===== config.mk =====
export PLATFORM = ihp-sg13g2
export DESIGN_NAME = pipeline_issue_unit
export DESIGN_NICKNAME = d
export VERILOG_FILES = /design/src/rtl/pipeline_issue_unit.sv
export SDC_FILE = /design/constraint.sdc
export NUM_CORES = 1
export LEC_CHECK = 0
export BUFFER_PORTS_ARGS = -buffer_cell sg13g2_buf_2
export CORE_MARGIN = 24
export CORE_UTILIZATION = 45
export CTS_BUF_LIST = sg13g2_buf_16
export CTS_CLUSTER_DIAMETER = 100
export DETAILED_ROUTE_END_ITERATION = 12
export PLACE_DENSITY_LB_ADDON = 0.08
export REMOVE_ABC_BUFFERS = 1
export SETUP_SLACK_MARGIN = 0.5
export SLEW_MARGIN = 20
export SYNTH_ARGS = -nofsm -noshare
export SYNTH_HDL_FRONTEND = slang
export SYNTH_SLANG_ARGS = --single-unit

===== constraint.sdc =====
create_clock -name clk -period 2.15 [get_ports clk]
set_clock_uncertainty 0.05 [all_clocks]
set_input_delay 0.3225 -clock clk [delete_from_list [all_inputs] [get_ports clk]]
set_output_delay 0.3225 -clock clk [all_outputs]
set_load 0.02 [all_outputs]

===== src/rtl/pipeline_issue_unit.sv =====
// Issue stage: buffers packed instruction words in a small FIFO and issues them in order,
// inserting bubbles while a source register is still being written by a recent issue.
module pipeline_issue_unit #(
   parameter int unsigned DEPTH   = 4,
   parameter int unsigned HAZ_WIN = 2
) (
   input  logic        clk,
   input  logic        reset,
   input  logic        in_valid,
   output logic        in_ready,
   input  logic [23:0] in_instr,
   input  logic        pipe_hold,
   input  logic        flush,
   output logic        issue_valid,
   output logic [3:0]  rs1,
   output logic [3:0]  rs2,
   output logic [3:0]  rd,
   output logic [3:0]  func,
   output logic [7:0]  addr,
   output logic [15:0] issue_count,
   output logic [15:0] bubble_count
);

   localparam int unsigned PW = $clog2(DEPTH);
   localparam logic [PW:0] CNT_FULL = (PW+1)'(DEPTH);

   logic [23:0]   r_mem [DEPTH];
   logic [PW-1:0] r_wptr;
   logic [PW-1:0] r_rptr;
   logic [PW:0]   r_count;

   logic          r_sb_v  [HAZ_WIN];
   logic [3:0]    r_sb_rd [HAZ_WIN];

   logic          r_issue_valid;
   logic [3:0]    r_rs1, r_rs2, r_rd, r_func;
   logic [7:0]    r_addr;
   logic [15:0]   r_issue_count;
   logic [15:0]   r_bubble_count;

   logic [23:0]   w_head;
   logic          w_has_head;
   logic          w_full;
   logic          w_hazard;
   logic          w_push;
   logic          w_issue;
   logic          w_bubble;

   assign w_head     = r_mem[r_rptr];
   assign w_has_head = (r_count != '0);
   assign w_full     = (r_count == CNT_FULL);
   assign in_ready   = !w_full;

   always_comb begin
      w_hazard = 1'b0;
      for (int unsigned i = 0; i < HAZ_WIN; i++) begin
         if (r_sb_v[i] && ((r_sb_rd[i] == w_head[15:12]) || (r_sb_rd[i] == w_head[11:8])))
            w_hazard = 1'b1;
      end
      w_hazard = w_hazard && w_has_head;
   end

   assign w_push   = in_valid && !w_full && !flush;
   assign w_issue  = w_has_head && !pipe_hold && !w_hazard && !flush;
   assign w_bubble = w_has_head && !pipe_hold && !flush && w_hazard;

   always_ff @(posedge clk) begin
      if (w_push)
         r_mem[r_wptr] <= in_instr;
   end

   always_ff @(posedge clk) begin
      if (reset || flush) begin
         r_wptr  <= '0;
         r_rptr  <= '0;
         r_count <= '0;
      end else begin
         if (w_push)
            r_wptr <= r_wptr + PW'(1);
         if (w_issue)
            r_rptr <= r_rptr + PW'(1);
         case ({w_push, w_issue})
            2'b10:   r_count <= r_count + 1'b1;
            2'b01:   r_count <= r_count - 1'b1;
            default: r_count <= r_count;
         endcase
      end
   end

   // Shifts every cycle; a non-issue cycle enters as an invalid slot so the window ages out.
   always_ff @(posedge clk) begin
      if (reset || flush) begin
         for (int unsigned i = 0; i < HAZ_WIN; i++) begin
            r_sb_v[i]  <= 1'b0;
            r_sb_rd[i] <= '0;
         end
      end else begin
         r_sb_v[0]  <= w_issue;
         r_sb_rd[0] <= w_head[19:16];
         for (int unsigned i = 1; i < HAZ_WIN; i++) begin
            r_sb_v[i]  <= r_sb_v[i-1];
            r_sb_rd[i] <= r_sb_rd[i-1];
         end
      end
   end

   always_ff @(posedge clk) begin
      if (reset) begin
         r_issue_valid  <= 1'b0;
         r_func         <= '0;
         r_rd           <= '0;
         r_rs1          <= '0;
         r_rs2          <= '0;
         r_addr         <= '0;
         r_issue_count  <= '0;
         r_bubble_count <= '0;
      end else begin
         r_issue_valid <= w_issue;
         if (w_issue) begin
            r_func        <= w_head[23:20];
            r_rd          <= w_head[19:16];
            r_rs1         <= w_head[15:12];
            r_rs2         <= w_head[11:8];
            r_addr        <= w_head[7:0];
            r_issue_count <= r_issue_count + 16'd1;
         end
         if (w_bubble)
            r_bubble_count <= r_bubble_count + 16'd1;
      end
   end

   assign issue_valid  = r_issue_valid;
   assign func         = r_func;
   assign rd           = r_rd;
   assign rs1          = r_rs1;
   assign rs2          = r_rs2;
   assign addr         = r_addr;
   assign issue_count  = r_issue_count;
   assign bubble_count = r_bubble_count;

endmodule


==> impl_metrics.json <==
{
  "io_buffers": 86,
  "slew_headroom": 0.822,
  "core.rowCount": 46,
  "grt_use_total": 0.0698,
  "synth_cells": 634,
  "ys_warn_count": 1,
  "sw_frac_of_total": 0.156,
  "drtIter0Drc": 197,
  "yosysSeqAreaShare": 0.581,
  "finalCritPeriodShare": 0.845,
  "violations": "fanout limit",
  "synth_cell_types": 34,
  "first_global_vias": 5924,
  "drv_cap": 0,
  "grt_max_degree": 17,
  "hold_path_depth": 2,
  "core_area_um2": 31100,
  "ys_seq_elements": 172,
  "power_density_nw_per_um2": 484,
  "power_frac_seq": 0.484,
  "gp_congestion": 0.535,
  "num_antenna_cells": 0,
  "peakVddDrop_mv": 7.05,
  "drv_fanout": 1,
  "leakage_nw": 861,
  "die_area_um2": 51800,
  "overflow": 0,
  "post_synth_instance_area_um2": 14500,
  "synth-main-ff-cell": "dfrbpq_1",
  "cts_made_buffers": 49,
  "route.metal3.wl_mm": 11.8,
  "post-route-min-period_ns": 1.82,
  "layout_commonest_cell": "tiehi",
  "tritoncts": "built",
  "hold_viol": 0,
  "netlist.area_leader.share": 0.581,
  "via_count": 5515,
  "io_pins": 87,
  "pre_cts_slack_ns": 0.0513,
  "clk_pin_slew_worst_paths_ns": 0.02,
  "wl_metal2_mm": 15.2,
  "drive_gt1_frac": 0.237,
  "vias_per_cell": 5.45,
  "tap_cells": 0,
  "drtPass1Iterations": 4,
  "avgSynthCellArea_um2": 22.9,
  "critPathMaxFanout": 8,
  "clock_power_share": 0.468,
  "wl_per_cell_um": 26.9,
  "tightest_slew_ns": 0.447,
  "drt-total-wl_mm": 27.2,
  "fmax_mhz": 550,
  "remaining_drc_errors": 0,
  "ant_nets": 0,
  "grt_pass1_wl_mm": 41.7,
  "rr_worst_depth": 14,
  "die_w_um": 228,
  "root_buffer": "buf_16",
  "fin_nets": 1031,
  "area_growth_pct": 38.4,
  "outcome": "finished with violations",
  "synthTopCellsByArea": "dfrbpq_1 (58%), mux2_1 (14%), mux4_1 (6.3%)",
  "total_power_mw": 9.72,
  "clockBufferDepth": 3,
  "initial_utilization": 0.466,
  "clk_latency_ns": 0.29,
  "dr_wl_metal4_um": 199,
  "antenna_found_initial": 0,
  "criticalPathCategory": "reg -> reg",
  "cp.arrival_ns": 1.92,
  "hold_slack_ns": 0.185,
  "layout_setup_ws_ns": 0.333,
  "rsz0062_at_grt": "yes",
  "power.internal_mw": 8.20,
  "drv_slew": 0,
  "layout_common_cells": "tiehi (172), dfrbpq_1 (170), mux2_1 (111), buf_2 (99), buf_16 (58)",
  "htree_levels": 5,
  "hold_path_class": "in -> reg",
  "yosys.area.top_type": "dfrbpq_1",
  "hpwl_mm": 19.7,
  "die_y_um": 228,
  "cp.required_ns": 2.26,
  "pwr-share-comb": 0.048,
  "setup_violations": 0,
  "end_kind": "register",
  "cts_sinks": 172,
  "switchingPower_mw": 1.52,
  "cp-start-kind": "register"
}
-- power groups by stage --
stage	registers [mW]	logic [mW]	clock network (mW)
after floorplan	4.70	0.295	0
after global placement	4.72	0.387	0
after detailed placement	4.73	0.398	0
after CTS	4.70	0.430	4.59
after global routing	4.72	0.513	4.73
final	4.70	0.469	4.55
-- cell usage after synthesis, types with 11 or more instances --
master	number
mux2_1	111
buf_1	28
nand2_1	37
dfrbpq_1	172
inv_1	11
nor2b_1	13
nand3_1	14
and2_1	11
xnor2_1	25
nor2_1	36
nand4_1	14
a21oi_1	41
or3_1	12
nand2b_1	26
mux4_1	24
o21ai_1	16
-- timing repair --
item,4_1_cts,5_1_grt
endpoints found under the setup margin,65,95
gates resized for setup,68,52
setup buffers,29,15
hold buffers,0,0
pin swaps,38,27
hold endpoints to repair,0,0
-- area by class of cell --
type	count	area, µm²
repair buffers	188	2230
flip-flops and latches	172	8430
clock inverters	12	65.3
fillers	1445	11100
clock buffers	49	2220
tie cells	172	1250
inverters	11	59.9
multi-input cells	408	5820
-- logic make-up (layout without fill, tap and decap cells) --
group                     after synthesis  after routing  synth area share
AOI/OAI and AO/OA                      63             63            0.0414
other                                   1            172          0.000501
buffers and inverters                  53            260            0.0334
xor gates and xnor gates               29             29            0.0290
muxes                                 135            135             0.202
and+or+nand+nor                       181            181             0.113
DFF                                   172            172             0.581
-- metrics by stage --
| step | utilization | setup TNS [ns] | cell area (µm²) | instances |
|---|---|---|---|---|
| finish | 0.645 | 0 | 20100 | 1012 |
| global route | 0.645 | 0 | 20100 | 1012 |
| CTS | 0.627 | 0 | 19500 | 997 |
| detailed placement | 0.532 | 0 | 16600 | 907 |
| global placement | 0.532 | 0 | 16600 | 907 |
| floorplan | - | -52.91 | 15300 | 763 |
-- final timing paths --
kind | slack [ns] | to | startpoint
worst max-delay path | 0.33 | rs1[1]$_SDFFE_PP0P_ | register
worst min-delay path | 0.18 | r_sb_v[0][0]$_SDFF_PP0_ | reset
worst max register to register | 0.33 | rs1[1]$_SDFFE_PP0P_ | register
worst min register to register | 0.24 | func[0]$_SDFFE_PP0P_ | func[0]$_SDFFE_PP0P_
-- routing by layer --
layer,GRT usage,vias up,share of wire
Metal1,-,2970,-
Metal2,0.176,2481,0.56
Metal3,0.110,60,0.43
Metal4,0,4,0.0073
Metal5,0,-,0.00037
-- sequential cells by signal, indices dropped and copies added, names as in the netlist, named ones only --
name and cells:
bubble_count 16, r_count 3, rd 4, r_wptr 2
r_sb_rd 8, r_sb_v 2, r_rptr 2, issue_valid 1
addr 8, issue_count 16, rs2 4, func 4
r_mem 96, rs1 4
-- critical path, stage by stage (launching register included) --
cell and delay [ns]:
dfrbpq_2 0.20, buf_8 0.10, mux4_1 0.27, xnor2_1 0.12, nand4_1 0.14, buf_4 0.12
buf_8 0.07, a21oi_2 0.08, nor3_2 0.06, buf_2 0.11, buf_16 0.09, buf_16 0.07
buf_16 0.07, nand2b_1 0.08, a21oi_1 0.06
Power figures use the tool's default switching activity.
